$ cat src/rtl/match_win_tracker_pkg.sv
`default_nettype none
// +----------------------------------------------------------------------------+
// | match_win_tracker_pkg : shared types, constants and 7-seg glyph function   |
// | Rev 1.0                                                                    |
// +----------------------------------------------------------------------------+
package match_win_tracker_pkg;

  typedef enum logic [1:0] {
    PLAY      = 2'd0,
    ROUND_WON = 2'd1,
    MATCH_WON = 2'd2
  } match_state_t;

  localparam logic [6:0] SEG_BLANK = 7'b1111111;

  // Active-low segments ordered {g,f,e,d,c,b,a}; non-decimal codes blank.
  function automatic logic [6:0] seg7_digit(input logic [3:0] digit);
    logic [6:0] segs;
    case (digit)
      4'd0:    segs = 7'b1000000;
      4'd1:    segs = 7'b1111001;
      4'd2:    segs = 7'b0100100;
      4'd3:    segs = 7'b0110000;
      4'd4:    segs = 7'b0011001;
      4'd5:    segs = 7'b0010010;
      4'd6:    segs = 7'b0000010;
      4'd7:    segs = 7'b1111000;
      4'd8:    segs = 7'b0000000;
      4'd9:    segs = 7'b0010000;
      default: segs = SEG_BLANK;
    endcase
    return segs;
  endfunction

endpackage
`default_nettype wire

$ cat src/rtl/match_win_tracker_if.sv
`default_nettype none
// +----------------------------------------------------------------------------+
// | match_win_tracker_if : playfield-side inputs and display-side outputs      |
// | Rev 1.0                                                                    |
// +----------------------------------------------------------------------------+
interface match_win_tracker_if #(
  parameter int NUM_PLAYERS = 2,
  parameter int SCORE_W     = 4
);

  logic [NUM_PLAYERS-1:0]         edge_led;
  logic [NUM_PLAYERS-1:0]         press;
  logic                           next_round;
  logic                           round_over;
  logic                           match_over;
  logic [2:0]                     winner;
  logic [NUM_PLAYERS*SCORE_W-1:0] scores;
  logic [6:0]                     hex;

  modport master (
    output edge_led, press, next_round,
    input  round_over, match_over, winner, scores, hex
  );

  modport slave (
    input  edge_led, press, next_round,
    output round_over, match_over, winner, scores, hex
  );

endinterface
`default_nettype wire

$ cat src/rtl/match_win_tracker_seg7_decoder.sv
`default_nettype none
// +----------------------------------------------------------------------------+
// | seg7_decoder : decimal digit to active-low 7-segment pattern {g..a}        |
// | Rev 1.0                                                                    |
// +----------------------------------------------------------------------------+
module seg7_decoder
  import match_win_tracker_pkg::*;
(
  input  logic [3:0] digit,
  output logic [6:0] segs
);

  assign segs = seg7_digit(digit);

endmodule
`default_nettype wire

$ cat src/rtl/match_win_tracker.sv
`default_nettype none
// +----------------------------------------------------------------------------+
// | match_win_tracker : N-player round/match referee with winner HEX digit     |
// | Rev 1.0                                                                    |
// +----------------------------------------------------------------------------+
module match_win_tracker
  import match_win_tracker_pkg::*;
#(
  parameter int NUM_PLAYERS   = 2,
  parameter int WINS_TO_MATCH = 3,
  parameter int SCORE_W       = 4
) (
  input  logic                Clock,
  input  logic                Reset,
  match_win_tracker_if.slave  bus
);

  match_state_t           r_state;
  match_state_t           w_next_state;
  logic [NUM_PLAYERS-1:0] r_press_q;
  logic [SCORE_W-1:0]     r_scores [NUM_PLAYERS];
  logic [2:0]             r_winner;

  logic [NUM_PLAYERS-1:0] w_rise;
  logic [NUM_PLAYERS-1:0] w_hit;
  logic                   w_hit_any;
  logic [2:0]             w_hit_idx;
  logic [SCORE_W-1:0]     w_sel_score;
  logic [SCORE_W-1:0]     w_score_inc;
  logic                   w_score_we;
  logic [3:0]             w_digit;
  logic [6:0]             w_seg;

  // Lowest-index hit wins; the loop runs high-to-low so the last match is the lowest.
  always_comb begin
    w_rise      = bus.press & ~r_press_q;
    w_hit       = w_rise & bus.edge_led;
    w_hit_any   = |w_hit;
    w_hit_idx   = '0;
    w_sel_score = '0;
    for (int i = NUM_PLAYERS - 1; i >= 0; i--) begin
      if (w_hit[i]) begin
        w_hit_idx   = 3'(i);
        w_sel_score = r_scores[i];
      end
    end
    w_score_inc = w_sel_score + SCORE_W'(1);
  end

  always_ff @(posedge Clock) begin
    if (Reset) begin
      r_state <= PLAY;
    end else begin
      r_state <= w_next_state;
    end
  end

  always_comb begin
    w_next_state = r_state;
    w_score_we   = 1'b0;
    case (r_state)
      PLAY: begin
        if (w_hit_any) begin
          w_score_we   = 1'b1;
          w_next_state = (w_score_inc == SCORE_W'(WINS_TO_MATCH)) ? MATCH_WON : ROUND_WON;
        end
      end
      ROUND_WON: begin
        if (bus.next_round) begin
          w_next_state = PLAY;
        end
      end
      MATCH_WON: w_next_state = MATCH_WON;
      default:   w_next_state = PLAY;
    endcase
  end

  // Edge history tracks every cycle regardless of state so a held button never re-scores.
  always_ff @(posedge Clock) begin
    if (Reset) begin
      r_press_q <= '0;
      r_winner  <= '0;
      for (int i = 0; i < NUM_PLAYERS; i++) begin
        r_scores[i] <= '0;
      end
    end else begin
      r_press_q <= bus.press;
      if (w_score_we) begin
        r_winner <= w_hit_idx;
        for (int i = 0; i < NUM_PLAYERS; i++) begin
          if (w_hit_idx == 3'(i)) begin
            r_scores[i] <= w_score_inc;
          end
        end
      end
    end
  end

  assign w_digit = {1'b0, r_winner} + 4'd1;

  seg7_decoder u_hex_dec (
    .digit (w_digit),
    .segs  (w_seg)
  );

  always_comb begin
    bus.round_over = (r_state != PLAY);
    bus.match_over = (r_state == MATCH_WON);
    bus.winner     = r_winner;
    bus.hex        = (r_state == PLAY) ? SEG_BLANK : w_seg;
    bus.scores     = '0;
    for (int i = 0; i < NUM_PLAYERS; i++) begin
      bus.scores[i*SCORE_W +: SCORE_W] = r_scores[i];
    end
  end

  generate
    for (genvar gi = 0; gi < NUM_PLAYERS; gi++) begin : g_score_chk
      a_score_max : assert property (@(posedge Clock) disable iff (Reset)
        r_scores[gi] <= SCORE_W'(WINS_TO_MATCH));
    end
  endgenerate

endmodule
`default_nettype wire
$ cat src/flat_wrapper.sv
// flat-port wrapper written by rule: the top's interface ports become plain ports
module match_win_tracker_flat import match_win_tracker_pkg::*;
#(
  parameter int NUM_PLAYERS   = 2,
  parameter int WINS_TO_MATCH = 3,
  parameter int SCORE_W       = 4
)
  (Clock, Reset, bus_edge_led, bus_press, bus_next_round, bus_round_over, bus_match_over, bus_winner, bus_scores, bus_hex);
  match_win_tracker_if #(.NUM_PLAYERS(NUM_PLAYERS), .SCORE_W(SCORE_W)) bus_i ();
  input  logic Clock;
  input  logic Reset;
  input wire logic [$bits(bus_i.edge_led)-1:0] bus_edge_led;
  input wire logic [$bits(bus_i.press)-1:0] bus_press;
  input wire logic [$bits(bus_i.next_round)-1:0] bus_next_round;
  output wire logic [$bits(bus_i.round_over)-1:0] bus_round_over;
  output wire logic [$bits(bus_i.match_over)-1:0] bus_match_over;
  output wire logic [$bits(bus_i.winner)-1:0] bus_winner;
  output wire logic [$bits(bus_i.scores)-1:0] bus_scores;
  output wire logic [$bits(bus_i.hex)-1:0] bus_hex;
  assign bus_i.edge_led = bus_edge_led;
  assign bus_i.press = bus_press;
  assign bus_i.next_round = bus_next_round;
  assign bus_round_over = bus_i.round_over;
  assign bus_match_over = bus_i.match_over;
  assign bus_winner = bus_i.winner;
  assign bus_scores = bus_i.scores;
  assign bus_hex = bus_i.hex;
  match_win_tracker #(.NUM_PLAYERS(NUM_PLAYERS), .WINS_TO_MATCH(WINS_TO_MATCH), .SCORE_W(SCORE_W)) u_core (.Clock(Clock), .Reset(Reset), .bus(bus_i));
endmodule
$ cat config.mk
export PLATFORM = asap7
export DESIGN_NAME = match_win_tracker_flat
export DESIGN_NICKNAME = d
export VERILOG_FILES = /design/src/rtl/match_win_tracker_pkg.sv /design/src/rtl/match_win_tracker_if.sv /design/src/rtl/match_win_tracker_seg7_decoder.sv /design/src/rtl/match_win_tracker.sv /design/src/flat_wrapper.sv
export SDC_FILE = /design/constraint.sdc
export NUM_CORES = 1
export LEC_CHECK = 0
export ABC_CLOCK_PERIOD_IN_PS = 380
export BUFFER_PORTS_ARGS = -buffer_cell BUFx2_ASAP7_75t_R
export CELL_PAD_IN_SITES_DETAIL_PLACEMENT = 1
export CELL_PAD_IN_SITES_GLOBAL_PLACEMENT = 1
export CORE_UTILIZATION = 35
export CORNER = WC
export CTS_CLUSTER_SIZE = 24
export DETAILED_ROUTE_END_ITERATION = 12
export PLACE_DENSITY = 0.73
export REMOVE_ABC_BUFFERS = 1
export SYNTH_ARGS = -nofsm -noshare
export SYNTH_HDL_FRONTEND = slang
export SYNTH_SLANG_ARGS = --single-unit
$ cat constraint.sdc
# times in ps, capacitances in fF
create_clock -name Clock -period 380 [get_ports Clock]
set_input_delay 38 -clock Clock [delete_from_list [all_inputs] [get_ports Clock]]
set_output_delay 38 -clock Clock [all_outputs]
set_load 0.5 [all_outputs]
==> results of run 1 <==
## cells in the final DEF, fill, tap and decap left out
cell type / count
AND2x2: 10
OA21x2: 1
OR4x2: 1
AND3x2: 1
INVx2: 1
AOI21x1: 2
NAND3x1: 2
OA211x2: 4
NOR2x1: 2
AND3x1: 4
AOI221x1: 1
AO32x1: 1
AND5x1: 1
BUFx2: 31
TIEHIx1: 1
INVx1: 12
OR3x1: 4
AO21x1: 5
AO22x2: 1
AND4x2: 1
TIELOx1: 2
OR4x1: 2
NAND2x2: 1
NAND2x1: 2
XNOR2x1: 1
DFFHQNx1: 13
OAI21x1: 1
XNOR2x2: 4
XOR2x2: 1
## power by group through the flow
stage	logic [mW]	clock network [mW]	registers (mW)
6_report	0.0118	0.0190	0.0344
3_5_place_dp	0.0117	0	0.0357
3_3_place_gp	0.0117	0	0.0357
4_1_cts	0.0119	0.0194	0.0344
5_1_grt	0.0125	0.0206	0.0344
2_1_floorplan	0.00684	0	0.0359
## metrics by stage
step | power [mW] | cell area, sq um
2_1_floorplan | 0.0428 | 10.4
3_3_place_gp | 0.0474 | 13.4
3_5_place_dp | 0.0474 | 13.4
4_1_cts | 0.0657 | 13.8
5_1_grt | 0.0676 | 13.8
6_report | 0.0652 | 13.8
## logic make-up (layout without fill, tap and decap cells)
logic type             after synthesis  in the layout
AND/OR/NAND/NOR                     31             31
other                                2              3
flip-flops                          13             13
AO/OA/AOI/OAI                       16             16
buffers and inverters               22             44
XOR/XNOR                             6              6
## what timing repair did
item / 4_1_cts / 5_1_grt
hold buffers: 1 / 0
endpoints found under the setup margin: 0 / 0
endpoints found under the hold margin: 1 / 0
## synth_stat cells (2+ instances only)
library cell,number,area share [%]
DFFHQNx1,13,35
BUFx2,8,5.3
XNOR2x2,4,5.8
AOI21x1,2,2.1
OR4x1,2,1.9
NOR2x1,2,1.6
NAND3x1,2,2.9
INVx1,12,4.8
AND3x1,4,3.2
NAND2x1,2,1.6
AO21x1,5,4.0
OR3x1,4,3.2
OA211x2,4,4.2
AND2x2,10,8.0
## worst max-delay path: stages (launching register included)
cell and delay (ps):
DFFHQNx1 109, NAND2x2 49, INVx2 25, OA211x2 67
OA211x2 60, AO21x1 34
## final cells by class
cell class | count | area, sq um | area share [%]
Timing Repair Buffer | 27 | 1.97 | 14.3
Sequential cell | 13 | 3.79 | 27.5
Inverter | 13 | 0.583 | 4.23
Tap cell | 40 | 1.17 | 8.47
Tie cell | 3 | 0.131 | 0.952
Clock buffer | 4 | 0.292 | 2.12
Multi-Input combinational cell | 53 | 5.85 | 42.4
## flip-flops by register name, indices dropped and copies added (netlist names)
signal             cells
u_core.r_state         2
u_core.r_press_q       2
u_core.r_scores        8
u_core.bus.winner      1
## layer usage
metal  routed length (um)  GRT usage [%]
M7                      0              0
M6                      0              0
M5                     12           2.77
M4                     20           2.21
M3                     90           8.69
M2                     87           9.70
## worst paths after layout
path,endpoint,slack (ps),depth (start not counted)
worst max register to register,u_core.r_scores[0][3]$_DFFE_PP_,33,5
worst min register to register,u_core.r_scores[0][1]$_DFFE_PP_,106,2
worst max-delay path,u_core.r_scores[0][3]$_DFFE_PP_,33,5
worst min-delay path,u_core.r_state[0]$_SDFFE_PP0P_,5,3
==> metrics.csv, run 1 <==
metric;value;unit
Final Max Tran Viols;0;
Clock transition at path regs;38;ps
Worst Hold Class;in -> reg;
post-synthesis adder-cell area fraction;0;%
Die Span Y;7.60;um
largest net degree at the start of global routing;9;
post-CTS sizing;0;
pre-CTS setup slack;35.7;ps
CTS root buffer;BUFx2;
CP Data Required Time;441;ps
RSZ-0062 raised after global routing;no;
final hold viol count;0;
final setup fails;0;
Rel. slew slack;76.0;%
vias in the first global route;802;
Clock Latency Late Sink;62;ps
Leakage;179;nW
combinational share of power;18.1;%
Routed Antenna Nets;0;
non-filler cells, final;153;
Layout fillers;212;
Worst setup startpoint;u_core.r_state[0]$_SDFFE_PP0P_;
via count;808;
Cell Pwr Density;4730;nW/um^2
IO Count;27;
synthesized area per cell;0.122;sq um
max frequency;2.88;GHz
sequential-to-total area share from yosys stat;34.5;%
first-pass GRT wire length;340;um
Syn Std Cell Area;11.0;sq um
die area;57.8;sq um
CTS tree;built;
cells after synthesis;90;
Least-Margin Pin Slew;76.8;ps
Cell variety after synth;30;
nets;121;
Die Wd;7.60;um
Antenna diodes;0;
crit start category;flip-flop;
final setup margin;33.3;ps
Starting Density;36.6;%
Clock power frac;29.2;%
Core Box Area;30.0;sq um
simple-gate share of the synthesized area;27.8;%
Final Core Density;45.9;%
Peak VDD IR;1.89;mV
main combinational cell family by area after synthesis;simple AND/OR/NAND/NOR gates;
Max Root-Sink Buffers;2;
Placer Congestion;0.469;
total CTS buffers;3;
vias per cell;5.28;
post-DR wirelength/cell;1.38;um
area grow syn2layout;25.5;%
count of input and output buffers;23;
ys async rst share;0;%
setup_tns;0;ps
Tcrit/Tclk final;91.2;%
Critical Path AT;408;ps
final WL;211;um
DR iter-0 viols;12;
critical path class;reg -> reg;
Compound-Gate Fraction of Synth Area;16.6;%
warning count from the yosys run;1;
Final Skew;4.05;ps
post-DP HPWL;171;um
fraction of layout cells with a size suffix above 1;50.4;%
GR Overflow Total;0;
Seq pwr share;52.8;%
fin crit period;347;ps
P_sw;0.0173;mW
maximum level of the CTS H-tree;1;
Min Hold Slack;5.07;ps
reg2reg start;u_core.r_state[0]$_SDFFE_PP0P_;
total track usage;4.72;%
status;complete, no violations;
1st-pass router iterations;2;
clk sink count;13;
min-delay src;bus_next_round;
setup bufs post-CTS;0;
Pint;0.0477;mW
xor and xnor area share after synthesis;8.90;%
drt drc;0;
Placed Cells;148;
flops & latches, synth;13;
switching part of the total;26.5;%
crit path capture type;flip-flop;
standard-cell rows;20;
Critical Path Fanout Max;6;
top_reg_cell synth;DFFHQNx1;
MaxCap Viol Count;0;
Power figures use the tool's default switching activity.
==> run 2: changes to the inputs <==
--- a/config.mk
+++ b/config.mk
@@ -6,7 +6,7 @@
 export NUM_CORES = 1
 export LEC_CHECK = 0
 export ABC_CLOCK_PERIOD_IN_PS = 380
-export BUFFER_PORTS_ARGS = -buffer_cell BUFx2_ASAP7_75t_R
+export BUFFER_PORTS_ARGS = -buffer_cell BUFx4_ASAP7_75t_R
 export CELL_PAD_IN_SITES_DETAIL_PLACEMENT = 1
 export CELL_PAD_IN_SITES_GLOBAL_PLACEMENT = 1
 export CORE_UTILIZATION = 35
==> run 2 against run 1 <==
Compared with the run above:
- wire length stayed put
- core utilization is 2.2 points higher
- final cell count stayed put
- global-route usage is 0.14 points higher
- sequential share of layout area is 1.3 points lower
- combinational power is 13% higher
- power is 1.9% higher
- sequential cell count stayed put
- die area stayed put
- worst setup slack worse by 1.6 ps
- critical path type unchanged
- largest power group unchanged
==> metrics.csv, run 2 (synthesis gave the netlist of run 1 again) <==
metric;value;unit;change
worst reg-to-reg setup slack;32;ps;-2 ps
drt drc;0;;unchanged
Critical Path AT;392;ps;-16 ps
MaxCap Viol Count;0;;unchanged
Worst Hold Path Cells;3;;unchanged
commonest non-fill, non-tap cell in the layout;BUFx4;;
Hold Path End;u_core.r_state[0]$_SDFFE_PP0P_;;
CP Data Required Time;424;ps;-18 ps
Cell Pwr Density;4600;nW/um^2;-2.8%
FF-to-FF End;u_core.r_scores[0][6]$_DFFE_PP_;;
Peak VDD IR;2.02;mV;+6.7%
R2R cell count;5;;unchanged
status;complete, no violations;;
P_sw;0.0170;mW;-1.7%
Routed Antenna Nets;0;;unchanged
crit-path cells;AND3x2 -> OR4x2 -> AO21x1 -> XNOR2x2 -> AND2x2;;
Clock power frac;28.1;%;-1.1 points
Pint;0.0493;mW;+3.2%
Starting Density;36.6;%;unchanged
Die Span Y;7.60;um;unchanged
RSZ-0062 raised after global routing;no;;
post-DP HPWL;174;um;+2.3%
CTS root buffer;BUFx2;;
IO Count;27;;unchanged
post-CTS sizing;0;;unchanged
Seq pwr share;51.8;%;-1.0 points
Antenna diodes;0;;unchanged
1st-pass router iterations;2;;unchanged
Leakage;208;nW;+16%
Critical Path Fanout Max;7;;+1
combinational share of power;20.1;%;+2.0 points
max reg flops;8;;unchanged
setup_tns;0;ps;unchanged
final setup margin;31.7;ps;-1.61 ps
min-delay src;bus_next_round;;
total track usage;4.85;%;+0.14 points
pre-CTS setup slack;34.5;ps;-1.23 ps
switching part of the total;25.5;%;-0.95 points
DR WL M3;97;um;+7.8%
DR iter-0 viols;4;;-8
top flop regs;u_core.r_scores (8), u_core.r_press_q (2), u_core.r_state (2);;
final setup fails;0;;unchanged
Final Skew;4.24;ps;+0.187 ps
first-pass GRT wire length;361;um;+6.2%
area grow syn2layout;31.6;%;
clk sink count;13;;unchanged
reg2reg start;u_core.r_press_q[0]$_SDFF_PP0_;;
max frequency;2.87;GHz;-0.46%
final hold viol count;0;;unchanged
crit start category;flip-flop;;
most frequent cells in the layout;23 x BUFx4, 13 x DFFHQNx1, 12 x INVx1;;
Placer Congestion;0.468;;-0.26%
highest metal used;M5;;
Crit-path slowest cell;DFFHQNx1;;
count of input and output buffers;23;;unchanged
Least-Margin Pin Slew;75.1;ps;-1.67 ps
GR Overflow Total;0;;unchanged
Worst Hold Class;in -> reg;;
fin crit period;348;ps;+1.61 ps
largest net degree at the start of global routing;9;;unchanged
Tcrit/Tclk final;91.7;%;+0.42 points
Worst path max stage delay;92;ps;-17 ps
Core Box Area;30.0;sq um;unchanged
Routed M2 length;86;um;-1.1%
total CTS buffers;3;;unchanged
Clock transition at path regs;38;ps;about the same
fraction of layout cells with a size suffix above 1;50.4;%;unchanged
critical path class;reg -> reg;;
standard-cell rows;20;;unchanged
die area;57.8;sq um;unchanged
nets;121;;unchanged
final WL;211;um;unchanged
Min Hold Slack;16.0;ps;+10.9 ps
Clock Latency Late Sink;61;ps;about the same
DR WL M4;16;um;-20%
maximum level of the CTS H-tree;1;;unchanged
Die Wd;7.60;um;unchanged
most flop-heavy register;u_core.r_scores;;
Rel. slew slack;76.5;%;+0.52 points
via count;806;;-0.25%
vias in the first global route;846;;+5.5%
vias per cell;5.27;;-0.25%
CTS tree;built;;
Final Max Tran Viols;0;;unchanged
crit path capture type;flip-flop;;
post-DR wirelength/cell;1.38;um;unchanged
Max Root-Sink Buffers;2;;unchanged
==> run 2: cell type report <==
type	instances	area, sq um
tie	3	0.131
fill	205	15.6
sequential	13	3.79
timing repair buffer	27	2.64
inverter	13	0.583
clock buffer	4	0.292
tap	40	1.17
multi-input combinational	53	5.85
==> run 2: routing by layer <==
layer  GRT usage, %  vias up
M7                0        -
M1                -      333
M2             10.3      416
M6                0        0
M4             1.92       16
M3             8.96       41
M5             2.84        0
==> run 2: worst max path at each step <==
stage,to,slack (ps),cells after the start,start
final,u_core.r_scores[0][6]$_DFFE_PP_,32,5,u_core.r_press_q[0]$_SDFF_PP0_
after global routing,u_core.r_scores[0][6]$_DFFE_PP_,22,5,u_core.r_press_q[0]$_SDFF_PP0_
after CTS,u_core.r_scores[0][6]$_DFFE_PP_,32,5,u_core.r_press_q[0]$_SDFF_PP0_
after detailed placement,u_core.r_scores[0][6]$_DFFE_PP_,34,5,u_core.r_press_q[0]$_SDFF_PP0_
after global placement,u_core.r_scores[0][3]$_DFFE_PP_,40,5,u_core.r_state[0]$_SDFFE_PP0P_
after floorplan,u_core.r_scores[0][6]$_DFFE_PP_,45,5,u_core.r_press_q[0]$_SDFF_PP0_
==> run 2: worst max-delay path, delay by kind of cell, from the launching register on <==
family           cells  cell delay [ps]
XOR/XNOR             1               43
AO/OA/AOI/OAI        1               39
AND/OR/NAND/NOR      3              154
flip-flops           1               92
==> run 2: what timing repair did <==
| item | CTS | global route |
|---|---|---|
| hold endpoints to repair | 0 | 1 |
| setup buffers | 0 | 0 |
| hold buffers | 0 | 1 |
| setup endpoints to repair | 0 | 0 |
==> run 2: stage by stage <==
step / utilization, % / area (sq um) / cells / total power, mW
global route: 48.1 / 14.4 / 153 / 0.0688
detailed placement: 46.9 / 14.1 / 148 / 0.0490
finish: 48.1 / 14.4 / 153 / 0.0664
CTS: 47.9 / 14.4 / 152 / 0.0669
floorplan: - / 10.4 / 82 / 0.0428
global placement: 46.9 / 14.1 / 148 / 0.0489
==> run 2: power by group through the flow <==
| stage | registers, mW | clock network, mW | logic [mW] |
|---|---|---|---|
| finish | 0.0344 | 0.0187 | 0.0133 |
| global route | 0.0345 | 0.0201 | 0.0142 |
| CTS | 0.0344 | 0.0191 | 0.0134 |
| detailed placement | 0.0357 | 0 | 0.0133 |
| global placement | 0.0357 | 0 | 0.0132 |
| floorplan | 0.0359 | 0 | 0.00684 |
